The PDK used here is IHP SG13G2 with a modified .lib file: the timing, capacitance and power values were changed, while the .lef, .gds and wire RC files are unchanged. All results below are for the modified .lib, and differ from what the original PDK gives.

File: config.mk
export PLATFORM = ihp-sg13g2
export DESIGN_NAME = q4_stim_encoder
export DESIGN_NICKNAME = d
export VERILOG_FILES = /design/src/rtl/q4_enc_pkg.sv /design/src/rtl/q4_enc_lfsr.sv /design/src/rtl/q4_stim_encoder.sv
export SDC_FILE = /design/constraint.sdc
export NUM_CORES = 1
export LEC_CHECK = 0
export BUFFER_PORTS_ARGS = -buffer_cell sg13g2_buf_2
export CAP_MARGIN = 30
export CORE_AREA = 18 18 81 84
export CTS_CLUSTER_DIAMETER = 80
export DETAILED_ROUTE_END_ITERATION = 12
export DIE_AREA = 0 0 99 102
export GPL_ROUTABILITY_DRIVEN = 1
export LIB_FILES = /design/modified/sg13g2_stdcell_typ_1p20V_25C.lib
export PLACE_DENSITY = 0.7
export RECOVER_POWER = 100
export SLEW_MARGIN = 20
export SYNTH_ARGS = -nofsm -noshare
export SYNTH_HDL_FRONTEND = slang
export SYNTH_SLANG_ARGS = --single-unit
File: constraint.sdc
create_clock -name clk -period 2.6 [get_ports clk]
set_input_delay 0.39 -clock clk [delete_from_list [all_inputs] [get_ports clk]]
set_output_delay 0.39 -clock clk [all_outputs]
set_load 0.05 [all_outputs]
File: src/rtl/q4_enc_pkg.sv
// Shared types, constants and word-formation helpers for the Q4 stimulus encoder.
package q4_enc_pkg;

    localparam int unsigned WORD_W = 8;
    localparam int unsigned LFSR_W = 8;
    localparam int unsigned CNT_W  = 4;

    localparam logic [LFSR_W-1:0] LFSR_SEED          = 8'h01;
    localparam logic [LFSR_W-1:0] LFSR_TAPS          = 8'hB8;  // bits 7,5,4,3
    localparam logic [3:0]        MID_DEFAULT_NIBBLE = 4'b0001;

    typedef enum logic [1:0] {
        MODE_LOW  = 2'b00,
        MODE_MID  = 2'b01,
        MODE_HIGH = 2'b10,
        MODE_RSVD = 2'b11
    } mode_e;

    typedef enum logic {
        ST_IDLE = 1'b0,
        ST_EMIT = 1'b1
    } state_e;

    // An all-zero fill yields the fixed-filler words (MID nibble falls back to the default).
    function automatic logic [WORD_W-1:0] form_word(mode_e mode, logic [1:0] data,
                                                    logic [LFSR_W-1:0] fill);
        logic [3:0]        nib;
        logic [WORD_W-1:0] w;
        nib = fill[3:0];
        if (nib == 4'h0)
            nib = MID_DEFAULT_NIBBLE;
        else if (nib == 4'hF)
            nib = 4'hE;
        case (mode)
            MODE_LOW:  w = {4'h0, fill[5:4], data};
            MODE_MID:  w = {nib, fill[7], data[0], fill[5:4]};
            MODE_HIGH: w = {4'hF, data[0], fill[6:4]};
            default:   w = '0;
        endcase
        return w;
    endfunction

    function automatic logic [WORD_W-1:0] form_expect(mode_e mode, logic [1:0] data);
        logic [WORD_W-1:0] e;
        if (mode == MODE_LOW)
            e = {6'b0, data};
        else
            e = {7'b0, data[0]};
        return e;
    endfunction

endpackage

File: src/rtl/q4_enc_lfsr.sv
// 8-bit Fibonacci LFSR (x^8+x^6+x^5+x^4+1) that advances only on step.
module q4_enc_lfsr
    import q4_enc_pkg::*;
(
    input  logic              clk,
    input  logic              clear,
    input  logic              step,
    output logic [LFSR_W-1:0] value
);

    always_ff @(posedge clk or posedge clear) begin
        if (clear)
            value <= LFSR_SEED;
        else if (step)
            value <= {value[LFSR_W-2:0], ^(value & LFSR_TAPS)};
    end

endmodule

File: src/rtl/q4_stim_encoder.sv
// Turns selector-path requests into 8-bit selector input words plus predicted outputs.
// Q4_ENC_LFSR_FILL_EN: when defined, filler bits are sourced from q4_enc_lfsr; otherwise zero.
module q4_stim_encoder
    import q4_enc_pkg::*;
(
    input  logic              clk,
    input  logic              clear,
    input  logic              req_valid,
    output logic              req_ready,
    input  logic [1:0]        req_mode,
    input  logic [1:0]        req_data,
    input  logic [CNT_W-1:0]  req_count,
    output logic              enc_valid,
    input  logic              out_ready,
    output logic [WORD_W-1:0] enc_word,
    output logic [WORD_W-1:0] enc_expect,
    output logic              cmd_err
);

    state_e             state_q, state_d;
    mode_e              mode_q, mode_d, ld_mode;
    logic [1:0]         data_q, data_d, ld_data;
    logic [CNT_W-1:0]   remaining_q, remaining_d;
    logic               valid_d, err_d, load;
    logic [WORD_W-1:0]  word_d, expect_d;
    logic [LFSR_W-1:0]  fill;

`ifdef Q4_ENC_LFSR_FILL_EN
    q4_enc_lfsr u_lfsr (
        .clk   (clk),
        .clear (clear),
        .step  (load),
        .value (fill)
    );
`else
    assign fill = '0;
`endif

    assign req_ready = (state_q == ST_IDLE);

    always_ff @(posedge clk or posedge clear) begin
        if (clear) begin
            state_q     <= ST_IDLE;
            mode_q      <= MODE_LOW;
            data_q      <= '0;
            remaining_q <= '0;
            enc_valid   <= 1'b0;
            enc_word    <= '0;
            enc_expect  <= '0;
            cmd_err     <= 1'b0;
        end else begin
            state_q     <= state_d;
            mode_q      <= mode_d;
            data_q      <= data_d;
            remaining_q <= remaining_d;
            enc_valid   <= valid_d;
            enc_word    <= word_d;
            enc_expect  <= expect_d;
            cmd_err     <= err_d;
        end
    end

    // Next-state and datapath; a word is loaded from the request on accept, else from the latch.
    always_comb begin
        state_d     = state_q;
        mode_d      = mode_q;
        data_d      = data_q;
        remaining_d = remaining_q;
        valid_d     = enc_valid;
        word_d      = enc_word;
        expect_d    = enc_expect;
        err_d       = 1'b0;
        load        = 1'b0;
        ld_mode     = mode_q;
        ld_data     = data_q;

        case (state_q)
            ST_IDLE: begin
                if (req_valid) begin
                    if (mode_e'(req_mode) == MODE_RSVD) begin
                        err_d = 1'b1;
                    end else begin
                        load        = 1'b1;
                        ld_mode     = mode_e'(req_mode);
                        ld_data     = req_data;
                        mode_d      = mode_e'(req_mode);
                        data_d      = req_data;
                        remaining_d = req_count;
                        valid_d     = 1'b1;
                        state_d     = ST_EMIT;
                    end
                end
            end
            ST_EMIT: begin
                if (enc_valid && out_ready) begin
                    if (remaining_q != '0) begin
                        load        = 1'b1;
                        remaining_d = remaining_q - CNT_W'(1);
                    end else begin
                        valid_d = 1'b0;
                        state_d = ST_IDLE;
                    end
                end
            end
        endcase

        if (load) begin
            word_d   = form_word(ld_mode, ld_data, fill);
            expect_d = form_expect(ld_mode, ld_data);
        end
    end

endmodule
File: ihp-sg13g2_excerpts/config.mk
# Some lines of ihp-sg13g2/config.mk
# The design's config.mk overrides what is set with ?=.
export DONT_USE_CELLS += \
sg13g2_lgcp_1 \
sg13g2_sighold \
sg13g2_slgcp_1 \
sg13g2_dfrbp_2
export CORE_MARGIN ?= 17.5
export PLACE_DENSITY ?= 0.65
export MIN_ROUTING_LAYER    ?= Metal2
export MAX_ROUTING_LAYER    ?= Metal5
File: ihp-sg13g2_excerpts/tech.lef
# Some lines of ihp-sg13g2/lef/sg13g2_tech.lef
LAYER Metal1
  TYPE ROUTING ;
  DIRECTION HORIZONTAL ;
  PITCH 0.42 ;
  WIDTH 0.16 ;
END Metal1
LAYER Metal2
  TYPE ROUTING ;
  DIRECTION VERTICAL ;
  PITCH 0.48 ;
  WIDTH 0.20 ;
END Metal2
LAYER Metal3
  TYPE ROUTING ;
  DIRECTION HORIZONTAL ;
  PITCH 0.42 ;
  WIDTH 0.20 ;
END Metal3
LAYER Metal4
  TYPE ROUTING ;
  DIRECTION VERTICAL ;
  PITCH 0.48 ;
  WIDTH 0.20 ;
END Metal4
LAYER Metal5
  TYPE ROUTING ;
  DIRECTION HORIZONTAL ;
  PITCH 0.42 ;
  WIDTH 0.20 ;
END Metal5
# Some lines of ihp-sg13g2/lef/sg13g2_stdcell.lef
SITE CoreSite
  CLASS CORE ;
  SIZE 0.48 BY 3.78 ;
END CoreSite
File: ihp-sg13g2_excerpts/setRC.tcl
# Some lines of ihp-sg13g2/setRC.tcl
# Resistance in kohm and capacitance in pF, per um of wire. Final timing uses extracted values instead.
set_layer_rc -layer Metal2 -resistance 2.53519E-03 -capacitance 1.69121E-04
set_layer_rc -layer Metal3 -resistance 1.54329E-03 -capacitance 1.82832E-04
set_layer_rc -layer Metal4 -resistance 6.31424E-04 -capacitance 1.66454E-04
set_layer_rc -layer Metal5 -resistance 6.84051E-04 -capacitance 8.57431E-05
set_wire_rc -signal -resistance 2.07259E-03 -capacitance 1.73072E-04
set_wire_rc -clock -resistance 2.48603E-03 -capacitance 1.44812E-04
File: ihp-sg13g2_excerpts/modified/cells.lib
/* modified .lib: these are not the original PDK's values */
/* Excerpt of the modified library that the flow read. It holds, for a selection of cell families,
   the type with the most total area after synthesis. Some cells of the worst setup path after
   layout are included. Some of that path's arcs have their delay table, with only the index points
   near the path's slews and loads. Where several tables fit an arc's edges, the slowest sets its
   delay; tables that set no delay on this path are left out. Further tables are examples, with
   their first few index points only. Other cells, attributes and tables are omitted. */
/* /design/modified/sg13g2_stdcell_typ_1p20V_25C.lib (modified) */
library (sg13g2_stdcell_typ_1p20V_25C) {
  delay_model : table_lookup;
  capacitive_load_unit (1,pf);
  leakage_power_unit : "1pW";
  time_unit : "1ns";
  voltage_unit : "1V";
  input_threshold_pct_fall : 50;
  input_threshold_pct_rise : 50;
  nom_voltage : 1.2;
  output_threshold_pct_fall : 50;
  output_threshold_pct_rise : 50;
  slew_lower_threshold_pct_fall : 20;
  slew_lower_threshold_pct_rise : 20;
  slew_upper_threshold_pct_fall : 80;
  slew_upper_threshold_pct_rise : 80;
  power_lut_template (POWER_7x7ds1) {
    variable_1 : input_transition_time;
    variable_2 : total_output_net_capacitance;
  }
  lu_table_template (TIMING_DELAY_7x7ds1) {
    variable_1 : input_net_transition;
    variable_2 : total_output_net_capacitance;
  }
  power_lut_template (passive_POWER_7x1ds1) {
    variable_1 : input_transition_time;
  }
  cell (sg13g2_a221oi_1) {
    area : 14.5152;
    cell_leakage_power : 159.435;
    pin (Y) {
      direction : "output";
      function : "!((A1*A2)+(B1*B2)+C1)";
    }
    pin (A1) {
      direction : "input";
      capacitance : 0.00243257;
      rise_capacitance : 0.00241182;
      fall_capacitance : 0.00245332;
    }
    pin (A2) {
      direction : "input";
      capacitance : 0.00246203;
      rise_capacitance : 0.00250162;
      fall_capacitance : 0.00242244;
    }
    pin (B1) {
      direction : "input";
      capacitance : 0.00239811;
      rise_capacitance : 0.00239129;
      fall_capacitance : 0.00240494;
    }
    pin (B2) {
      direction : "input";
      capacitance : 0.00247688;
      rise_capacitance : 0.0025299;
      fall_capacitance : 0.00242387;
    }
    pin (C1) {
      direction : "input";
      capacitance : 0.00234184;
      rise_capacitance : 0.00240536;
      fall_capacitance : 0.00227831;
    }
  }
  cell (sg13g2_a22oi_1) {
    area : 10.8486;
    pin (Y) {
      direction : "output";
      function : "!((A1*A2)+(B1*B2))";
      timing () {
        related_pin : "A1";
        timing_sense : negative_unate;
        timing_type : combinational;
        when : "(A2 * B1)";
        cell_fall (TIMING_DELAY_7x7ds1) {
          index_1 ("0.3294, 0.6408");
          index_2 ("0.001, 0.0234, 0.039, 0.0648");
          values ( \
            "0.101383, 0.225842, 0.289665, 0.383328", \
            "0.133858, 0.298376, 0.378404, 0.490564" \
          );
        }
      }
    }
    pin (A1) {
      direction : "input";
      capacitance : 0.00254496;
      rise_capacitance : 0.00252607;
      fall_capacitance : 0.00256385;
    }
    pin (A2) {
      direction : "input";
      capacitance : 0.00253847;
      rise_capacitance : 0.00258059;
      fall_capacitance : 0.00249635;
    }
    pin (B1) {
      direction : "input";
      capacitance : 0.00249105;
      rise_capacitance : 0.00260354;
      fall_capacitance : 0.00237857;
    }
    pin (B2) {
      direction : "input";
      capacitance : 0.00247262;
      rise_capacitance : 0.00252461;
      fall_capacitance : 0.00242064;
    }
  }
  cell (sg13g2_and2_1) {
    area : 9.072;
    cell_leakage_power : 85.3182;
    pin (X) {
      direction : "output";
      function : "(A*B)";
      timing () {
        related_pin : "A";
        timing_sense : positive_unate;
        timing_type : combinational;
        cell_rise (TIMING_DELAY_7x7ds1) {
          index_1 ("0.0186, 0.0966, 0.174");
          index_2 ("0.001, 0.0234, 0.039");
          values ( \
            "0.0881757, 0.179659, 0.237784", \
            "0.130988, 0.223766, 0.28179", \
            "0.159083, 0.252959, 0.311284" \
          );
        }
      }
    }
    pin (A) {
      direction : "input";
      capacitance : 0.00226288;
      rise_capacitance : 0.00226449;
      fall_capacitance : 0.00226126;
    }
    pin (B) {
      direction : "input";
      capacitance : 0.00225715;
      rise_capacitance : 0.00230465;
      fall_capacitance : 0.00220964;
    }
  }
  cell (sg13g2_buf_1) {
    area : 7.2576;
    cell_leakage_power : 124.658;
    pin (X) {
      direction : "output";
      function : "A";
      timing () {
        related_pin : "A";
        timing_sense : positive_unate;
        timing_type : combinational;
        cell_fall (TIMING_DELAY_7x7ds1) {
          index_1 ("0.0966, 0.174, 0.3294");
          index_2 ("0.0234, 0.039");
          values ( \
            "0.197569, 0.246148", \
            "0.227215, 0.275946", \
            "0.270479, 0.319077" \
          );
        }
      }
      internal_power () {
        related_pin : "A";
        rise_power (POWER_7x7ds1) {
          index_1 ("0.0186, 0.0966");
          index_2 ("0.001, 0.0234");
          values ( \
            "0.00388581, 0.00416461", \
            "0.00370127, 0.00392979" \
          );
        }
      }
    }
    pin (A) {
      direction : "input";
      capacitance : 0.00203705;
      rise_capacitance : 0.00206346;
      fall_capacitance : 0.00201065;
    }
  }
  cell (sg13g2_dfrbpq_1) {
    area : 48.9888;
    cell_leakage_power : 342.046;
    pin (Q) {
      direction : "output";
      function : "IQ";
      timing () {
        related_pin : "CLK";
        timing_sense : non_unate;
        timing_type : rising_edge;
        cell_fall (TIMING_DELAY_7x7ds1) {
          index_1 ("0.0186, 0.0966");
          index_2 ("0.001, 0.0234");
          values ( \
            "0.203656, 0.276036", \
            "0.2533, 0.325846" \
          );
        }
      }
    }
    pin (CLK) {
      direction : "input";
      capacitance : 0.00276968;
      rise_capacitance : 0.00296935;
      fall_capacitance : 0.00253673;
      internal_power () {
        rise_power (passive_POWER_7x1ds1) {
          index_1 ("0.0186, 0.0966");
          values ( \
            "0.00916884, 0.00884821" \
          );
        }
      }
    }
    pin (D) {
      direction : "input";
      capacitance : 0.00141962;
      rise_capacitance : 0.00140953;
      fall_capacitance : 0.00142972;
    }
    pin (RESET_B) {
      direction : "input";
      capacitance : 0.00508666;
      rise_capacitance : 0.00509659;
      fall_capacitance : 0.00507838;
    }
    ff (IQ,IQN) {
      clear : "RESET_B'";
      clocked_on : "CLK";
      next_state : "D";
    }
  }
  cell (sg13g2_inv_1) {
    area : 5.4432;
    cell_leakage_power : 57.9629;
    pin (Y) {
      direction : "output";
      function : "!(A)";
      timing () {
        related_pin : "A";
        timing_sense : negative_unate;
        timing_type : combinational;
        cell_rise (TIMING_DELAY_7x7ds1) {
          index_1 ("0.0186, 0.0966, 0.174");
          index_2 ("0.001, 0.0234");
          values ( \
            "0.01748, 0.0721624", \
            "0.0338584, 0.108272", \
            "0.0420404, 0.136876" \
          );
        }
      }
    }
    pin (A) {
      direction : "input";
      capacitance : 0.00295347;
      rise_capacitance : 0.00300678;
      fall_capacitance : 0.00290018;
    }
  }
  cell (sg13g2_mux2_1) {
    area : 18.144;
    cell_leakage_power : 226.632;
    pin (X) {
      direction : "output";
      function : "(!S*A0)+(S*A1)";
      timing () {
        related_pin : "A0";
        timing_sense : positive_unate;
        timing_type : combinational;
        cell_rise (TIMING_DELAY_7x7ds1) {
          index_1 ("0.0186, 0.0966");
          index_2 ("0.001, 0.0234");
          values ( \
            "0.0839835, 0.159055", \
            "0.121735, 0.19716" \
          );
        }
      }
    }
    pin (A0) {
      direction : "input";
      capacitance : 0.00325324;
      rise_capacitance : 0.00330292;
      fall_capacitance : 0.00320355;
    }
    pin (A1) {
      direction : "input";
      capacitance : 0.00337499;
      rise_capacitance : 0.00342447;
      fall_capacitance : 0.00332551;
    }
    pin (S) {
      direction : "input";
      capacitance : 0.00590886;
      rise_capacitance : 0.00596301;
      fall_capacitance : 0.00585472;
    }
  }
  cell (sg13g2_nand2_1) {
    area : 7.2576;
    cell_leakage_power : 85.3079;
    pin (Y) {
      direction : "output";
      function : "!(A*B)";
    }
    pin (A) {
      direction : "input";
      capacitance : 0.00256848;
      rise_capacitance : 0.0026056;
      fall_capacitance : 0.00253136;
    }
    pin (B) {
      direction : "input";
      capacitance : 0.00265053;
      rise_capacitance : 0.00275547;
      fall_capacitance : 0.00254558;
    }
  }
  cell (sg13g2_nand3b_1) {
    area : 12.7008;
    pin (Y) {
      direction : "output";
      function : "!(!A_N*B*C)";
      timing () {
        related_pin : "A_N";
        timing_sense : positive_unate;
        timing_type : combinational;
        cell_fall (TIMING_DELAY_7x7ds1) {
          index_1 ("0.0966, 0.174");
          index_2 ("0.001, 0.0234");
          values ( \
            "0.122788, 0.280026", \
            "0.14493, 0.302253" \
          );
        }
      }
    }
    pin (A_N) {
      direction : "input";
      capacitance : 0.00197808;
      rise_capacitance : 0.00200474;
      fall_capacitance : 0.00195141;
    }
    pin (B) {
      direction : "input";
      capacitance : 0.00264605;
      rise_capacitance : 0.00274012;
      fall_capacitance : 0.00255197;
    }
    pin (C) {
      direction : "input";
      capacitance : 0.00266096;
      rise_capacitance : 0.00276892;
      fall_capacitance : 0.00255299;
    }
  }
  cell (sg13g2_nor2_1) {
    area : 7.2576;
    cell_leakage_power : 91.2159;
    pin (Y) {
      direction : "output";
      function : "!(A+B)";
    }
    pin (A) {
      direction : "input";
      capacitance : 0.00328393;
      rise_capacitance : 0.00325315;
      fall_capacitance : 0.00331471;
    }
    pin (B) {
      direction : "input";
      capacitance : 0.00315258;
      rise_capacitance : 0.00323219;
      fall_capacitance : 0.00307297;
    }
  }
  cell (sg13g2_nor2b_1) {
    area : 9.072;
    pin (Y) {
      direction : "output";
      function : "!(A+!B_N)";
      timing () {
        related_pin : "A";
        timing_sense : negative_unate;
        timing_type : combinational;
        cell_rise (TIMING_DELAY_7x7ds1) {
          index_1 ("0.0186, 0.0966");
          index_2 ("0.0234, 0.039, 0.0648");
          values ( \
            "0.233642, 0.358976, 0.565185", \
            "0.28267, 0.408164, 0.615156" \
          );
        }
      }
    }
    pin (A) {
      direction : "input";
      capacitance : 0.00315736;
      rise_capacitance : 0.00323717;
      fall_capacitance : 0.00307755;
    }
    pin (B_N) {
      direction : "input";
      capacitance : 0.0024472;
      rise_capacitance : 0.00247982;
      fall_capacitance : 0.0024146;
    }
  }
  cell (sg13g2_o21ai_1) {
    area : 9.072;
    cell_leakage_power : 68.3856;
    pin (Y) {
      direction : "output";
      function : "!((A1+A2)*B1)";
      timing () {
        related_pin : "A1";
        timing_sense : negative_unate;
        timing_type : combinational;
        cell_rise (TIMING_DELAY_7x7ds1) {
          index_1 ("0.0966, 0.174, 0.3294");
          index_2 ("0.001, 0.0234");
          values ( \
            "0.141115, 0.378927", \
            "0.168548, 0.419972", \
            "0.207466, 0.495091" \
          );
        }
      }
      internal_power () {
        related_pin : "B1";
        rise_power (POWER_7x7ds1) {
          index_1 ("0.0186, 0.0966, 0.174");
          index_2 ("0.001, 0.0234, 0.039");
          values ( \
            "0.00153626, 0.00200214, 0.00199522", \
            "0.00139714, 0.00178803, 0.00182338", \
            "0.00153165, 0.00165681, 0.0017805" \
          );
        }
      }
    }
    pin (A1) {
      direction : "input";
      capacitance : 0.00286582;
      rise_capacitance : 0.00294455;
      fall_capacitance : 0.00278708;
    }
    pin (A2) {
      direction : "input";
      capacitance : 0.00283951;
      rise_capacitance : 0.00299841;
      fall_capacitance : 0.00268061;
    }
    pin (B1) {
      direction : "input";
      capacitance : 0.00272819;
      rise_capacitance : 0.00280468;
      fall_capacitance : 0.00265169;
    }
  }
  cell (sg13g2_or3_1) {
    area : 12.7008;
    cell_leakage_power : 103.635;
    pin (X) {
      direction : "output";
      function : "(A+B+C)";
      timing () {
        related_pin : "A";
        timing_sense : positive_unate;
        timing_type : combinational;
        cell_rise (TIMING_DELAY_7x7ds1) {
          index_1 ("0.0186, 0.0966");
          index_2 ("0.001, 0.0234, 0.039");
          values ( \
            "0.0658475, 0.134841, 0.179425", \
            "0.107551, 0.176947, 0.22149" \
          );
        }
      }
    }
    pin (A) {
      direction : "input";
      capacitance : 0.00215321;
      rise_capacitance : 0.00216199;
      fall_capacitance : 0.00214444;
    }
    pin (B) {
      direction : "input";
      capacitance : 0.00209793;
      rise_capacitance : 0.00212844;
      fall_capacitance : 0.00206743;
    }
    pin (C) {
      direction : "input";
      capacitance : 0.00199456;
      rise_capacitance : 0.00207449;
      fall_capacitance : 0.00191463;
    }
  }
  cell (sg13g2_tielo) {
    area : 7.2576;
    cell_leakage_power : 42.8075;
    pin (L_LO) {
      direction : "output";
      function : "0";
    }
  }
}
(results with the modified .lib)
# Word-level counts from Yosys, hierarchy flattened
# Cells that the tools add are included.
# classes
addsub	1
eq_ne	8
mux	28
n_bitwise	1
n_reduce_logical	5
# op_table
cell	count
$pmux 8 s3	1
$mux 4	4
$mux 2	7
$mux 1	12
$pmux 4 s2	1
$reduce_and 4->1	2
$ne 2x2->1 const B	3
$pmux 1 s2	3
$eq 2x2->1 const B	2
$ne 2x1->1 const B	2
$reduce_bool 4->1	1
$sub 4x1->4 const B	1
$eq 2x1->1 const B	1
$logic_not 2->1	1
$logic_and 1x1->1	1
$not 1->1	1
# word_totals
reg_bits	27
in_bits	12
output_inout_bits	19

# Depth between registers and ports, before layout
# depth
ltp_word	6
mapped_depth	5
depth_no_buf	5

# Least setup slack after synthesis
# No wires, ideal clock.
# synth_timing
path_type	reg2reg
startpoint	reg enc_valid
endpoint	reg enc_word[3]
setup_time_ps	180
arrival_time_ps	1070
slack_ps	1350
path_stages_with_launch	5
period_less_slack_ps	1250
path_cell_list	dfrbpq_1 -> and3_1 -> a22oi_1 -> nand3b_1 -> o21ai_1
# synth_via
elab_chain_cells	3
# synth_rtl
item	line_no	source
start: declaration	q4_stim_encoder.sv:13	output logic enc_valid,
start signal: assignment	q4_stim_encoder.sv:56	enc_valid <= valid_d;
$logic_and 1x1->1	q4_stim_encoder.sv:95	if (enc_valid && out_ready) begin
$mux 1	q4_stim_encoder.sv:95	
$pmux 1 s2	q4_stim_encoder.sv:77	case (state_q)
end signal: assignment	q4_stim_encoder.sv:57	enc_word <= word_d;
end: declaration	q4_stim_encoder.sv:15	output logic [WORD_W-1:0] enc_word,
# Every way passes these cells.
# A chain may end at the register's enable or synchronous reset.

# Worst setup path after layout
# layout_timing
startpoint	reg state_q
endpoint	reg enc_word[3]
# layout_via
elab_chain_cells	3
word_cells_on_any_way	8
cone_classes	2 x eq/ne; 4 x mux; 1 x bitwise; 1 x reduce/logical
# layout_rtl
item	line_no	source
start: declaration	q4_stim_encoder.sv:20	state_e state_q, state_d;
start signal: assignment	q4_stim_encoder.sv:52	state_q <= state_d;
$mux 2	q4_stim_encoder.sv:77	
$eq 2x2->1 (tied with other cells)	q4_enc_pkg.sv:34	case (mode)
$pmux 8 s3	q4_enc_pkg.sv:34	
# Several ways; a longest one is shown, not always the timed one.

# Cells and area after synthesis, for the excerpt's cell types
# synth_cells_by_type
cell	count	area_um2
dfrbpq_1	18	881.8
o21ai_1	14	127.0
buf_1	10	72.6
nand2_1	10	72.6
a221oi_1	4	58.1
and2_1	5	45.4
nor2_1	6	43.5
inv_1	7	38.1
mux2_1	2	36.3
a22oi_1	3	32.5
or3_1	2	25.4
nand3b_1	1	12.7
nor2b_1	1	9.1
tielo	1	7.3
other types (12)	23	255.8
all cells	107	1718.1

# Cell delays on the worst setup path of the routed design
# Loads are pin plus wire capacitance. Wire resistance can move a delay away from a plain table lookup.
# layout_path_start
path_type	reg2reg
launch_clock_arrival_ns	0.2800
# layout_path_arcs
cell	arc	edge_in_out	input_wire_delay_ns	in_slew_ns	fanout	output_load_pF	cell_delay_ns	t_out_ns
dfrbpq_1	CLK to Q	rise to fall	0.0000	0.0868	6	0.0189	0.3050	0.5850
nor2b_1	A to Y	fall to rise	0.0001	0.0869	7	0.0294	0.3248	0.9098
a22oi_1	A1 to Y	rise to fall	0.0003	0.3528	6	0.0243	0.2348	1.1449
buf_1	A to X	fall to fall	0.0003	0.1733	8	0.0292	0.2447	1.3899
nand3b_1	A_N to Y	fall to fall	0.0003	0.1353	2	0.0070	0.1759	1.5661
o21ai_1	A1 to Y	fall to rise	0.0000	0.1033	1	0.0020	0.1538	1.7200
# layout_capture
arrival_time_ns	1.7200
required_time_ns	2.6978
slack_ns	0.9778

(results with the modified .lib)
==> impl_summary.txt <==
----------------------------------------------------
[Outcome]
  Outcome ... finished, final reports clean

[Clocking]
  Total of hold buffers inserted after clock tree synthesis ... 0
  Post-CTS setup buffer count ... 0
  Clock network latency to the later pin of the worst-skew pair ... around 0.28 ns
  Clock edge transition at the registers on the reported setup and hold paths ... roughly 0.09 ns
  CTS tree ... done
  Buffer cell driving the clock tree root ... sg13g2_buf_2
  Sinks on the clock net ... 18
  Number of H-tree levels ... 2
  Number of buffers created by CTS ... 5
  Post_cts resized ... 0
  Buffers from clock root to sink, at most ... 2

[Logic synthesis]
  Syn avg cell area ... roughly 16 um2
  Total standard cell area after synthesis ... approximately 1700 um2
  Most area-hungry cell type in the Yosys netlist ... sg13g2_dfrbpq_1
  Post-synthesis sequential element count ... 18
  Synth warnings ... 1
  Main synth FF type ... sg13g2_dfrbpq_1
  Leading post-synthesis cells by instance count ... 18 x sg13g2_dfrbpq_1, 14 x sg13g2_o21ai_1, 10 x sg13g2_buf_1, 10 x sg13g2_nand2_1, 7 x sg13g2_inv_1
  Ranking of synthesized cells by area ... sg13g2_dfrbpq_1 51%, sg13g2_o21ai_1 7.4%, sg13g2_buf_1 4.2%
  Number of distinct library cells after synthesis ... 26
  Number of instances in the synthesized netlist ... 107
  Most frequent cell after synthesis ... sg13g2_dfrbpq_1
  Proportion of synthesized chip area in sequential cells ... 0.513
  Synth top area share ... 0.513

[Floorplanning]
  Num ports ... 31
  Chip Width ... just under 100 um
  Die ar. ... about 10000 um2
  Die height ... 102 um
  Tap cells ... 0
  Placeable Area ... about 4000 um2
  Number of placement rows ... 17
  Initial cell density of the core ... 0.429

[STA]
  Minimum clock period ... roughly 1.6 ns
  Total Neg Setup Slack ... 0 ns
  Max Slew Vio Count ... 0
  Setup slack after layout ... ~1 ns
  Setup-violating endpoint count in the final report ... 0
  Fin Clk Skew ... roughly 0.012 ns
  Final Hold Violating Endpoints ... 0
  Number of max-fanout violations in the final report ... 0
  Setup repair after global routing missed its margin ... false
  Maximum achievable frequency ... between 0.6 and 0.7 GHz
  Slew margin rel. ... 0.859
  Least-Margin Pin Slew ... roughly 0.35 ns
  Part of the cycle the worst path needs ... 0.624

[Routing]
  Number of DRC markers after the initial detailed-route iteration ... 33
  Routed len/inst ... between 20 and 25 um
  Residual DRC count ... 0
  Post-DRT Antenna Nets ... 0
  Vias after detailed routing ... between 700 and 800
  First-pass detailed-route iteration total ... 4
  Sum of routed wire length over all layers ... approximately 3200 um
  Vias per std cell ... ~5.8

[Placed design]
  Total instance count after detailed placement ... around 130
  Port buffer count ... 24
  Final HPWL DP ... about 2600 um
  Pre-CTS setup slack ... 0.958 ns
  GPL Wtd Cong ... approximately 0.48

[Global routing]
  Metal2 usage ... 0.126
  Antenna violations before repair ... 0
  Largest net degree at the start of global routing ... 9
  Vias in the first global route ... 820
  Global router's overall resource usage ... 0.0492
  Gr ovfl total ... 0
  Metal3 demand-to-capacity share in global routing ... 0.0762
  GR peak layer ... Metal2
  Metal4 Use GR ... 0
  First-pass GRT wire length ... ~5200 um

[Power and ir drop]
  Largest voltage drop on the vdd net ... 1830 uV
  Sw Share ... 0.390
  Clock power frac ... 0.095
  Power spent charging and discharging nets ... roughly 0.37 mW
  Sequential cell fraction of total power ... 0.514
  Combinational group share of total power ... 0.392
  Total power density per cell area ... 493 nW/um2
  Post-route total power ... approximately 0.95 mW
  Cell internal pwr ... approximately 0.58 mW
  Reported leakage power ... approximately 100 nW

[Final layout]
  Final Instance Count excl. Fillers ... 136
  Filler cells ... 256
  Fraction of layout instances using a drive strength above 1 ... 0.125
  Ant. Diodes ... 0
  Net total in the final layout ... between 100 and 150
  Area overhead of the layout relative to synthesis ... 12.1%

[Hold path]
  Hold WC Path Type ... in2reg

[Run]
  Total of max-cap violations ... 0

[Setup path]
  Critical Path RT ... 2.70 ns
  Highest net fanout along the worst path ... 8
  Data arrival time of the critical path ... 1.72 ns
  Startpoint kind of the worst setup timing path ... flop
  Kind of critical path ... reg2reg
  Kind of end point of the critical path ... flop

----------------------------------------------------
flip-flops by register name, indices dropped and copies added (netlist names):
name / flops
enc_valid: 1
data_q: 2
state_q: 1
enc_word: 5
cmd_err: 1
enc_expect: 2
remaining_q: 4
mode_q: 2
cell usage in the layout (no fill, tap or decap):
| master | count |
|---|---|
| sg13g2_and3_1 | 2 |
| sg13g2_and2_1 | 5 |
| sg13g2_dfrbpq_1 | 18 |
| sg13g2_mux2_1 | 2 |
| sg13g2_nand2b_1 | 3 |
| sg13g2_buf_1 | 17 |
| sg13g2_nor2b_1 | 2 |
| sg13g2_nand2_2 | 1 |
| sg13g2_nand2_1 | 10 |
| sg13g2_o21ai_1 | 14 |
| sg13g2_or4_1 | 1 |
| sg13g2_or2_1 | 2 |
| sg13g2_a22oi_1 | 3 |
| sg13g2_inv_1 | 10 |
| sg13g2_a21o_1 | 3 |
| sg13g2_tielo | 6 |
| sg13g2_or3_1 | 2 |
| sg13g2_buf_2 | 16 |
| sg13g2_nand3_1 | 3 |
| sg13g2_a221oi_1 | 4 |
| sg13g2_a21oi_1 | 5 |
| sg13g2_nand3b_1 | 1 |
| sg13g2_nor2_1 | 6 |
metrics by stage:
| step | utilization | hold slack, ns | area (um2) |
|---|---|---|---|
| 4_1_cts | 0.489 | 0.355 | 1960 |
| 5_1_grt | 0.481 | 0.337 | 1930 |
| 3_5_place_dp | 0.475 | 0.353 | 1910 |
| 6_report | 0.481 | 0.355 | 1930 |
| 3_3_place_gp | 0.475 | 0.355 | 1910 |
| 2_1_floorplan | - | 0.329 | 1750 |
path summary, 6_finish.rpt:
check / slack, ns / to / from / depth (start not counted)
min in group asynchronous: 0.42 / data_q[0] / clear / 2
min reg2reg: 0.38 / enc_word[0] / enc_word[0] / 1
max: 0.98 / enc_word[3] / state_q / 5
max in group asynchronous: 1.74 / enc_word[2] / clear / 3
max reg2reg: 0.98 / enc_word[3] / state_q / 5
min: 0.36 / data_q[1] / req_data[1] / 3
critical path, cell delays in order (launching register included):
cell,delay (ns)
sg13g2_dfrbpq_1,0.30
sg13g2_nor2b_1,0.32
sg13g2_a22oi_1,0.23
sg13g2_buf_1,0.24
sg13g2_nand3b_1,0.18
sg13g2_o21ai_1,0.15
cells by family (layout without fill, tap and decap cells):
logic type | after synthesis | after routing | share of synthesized area
mux | 2 | 2 | 0.0211
other cells | 1 | 6 | 0.00422
buf+inv | 19 | 43 | 0.0824
compound gates | 29 | 29 | 0.175
flops | 18 | 18 | 0.513
simple gates | 38 | 38 | 0.204
routing by layer:
metal   vias up  wire, um
Metal1      422         -
Metal2      347      1790
Metal3       19      1330
Metal4        0        54
Metal5        -         0
area by class of cell:
class	count	area [um2]	area share
Inverter	8	43.5	0.0226
Clock inverter	2	10.9	0.00565
Multi-Input combinational cell	69	679	0.352
Sequential cell	18	882	0.458
Timing Repair Buffer	28	223	0.116
Tie cell	6	43.5	0.0226
Clock buffer	5	45.4	0.0235
power by group through the flow:
stage          clock network [mW]  registers (mW)  logic, mW
6_report                   0.0901           0.488      0.372
4_1_cts                    0.0933           0.491      0.390
3_3_place_gp                    0           0.497      0.381
5_1_grt                     0.105           0.498      0.417
3_5_place_dp                    0           0.498      0.388
2_1_floorplan                   0           0.566      0.231
(Power assumes the default switching activity.)
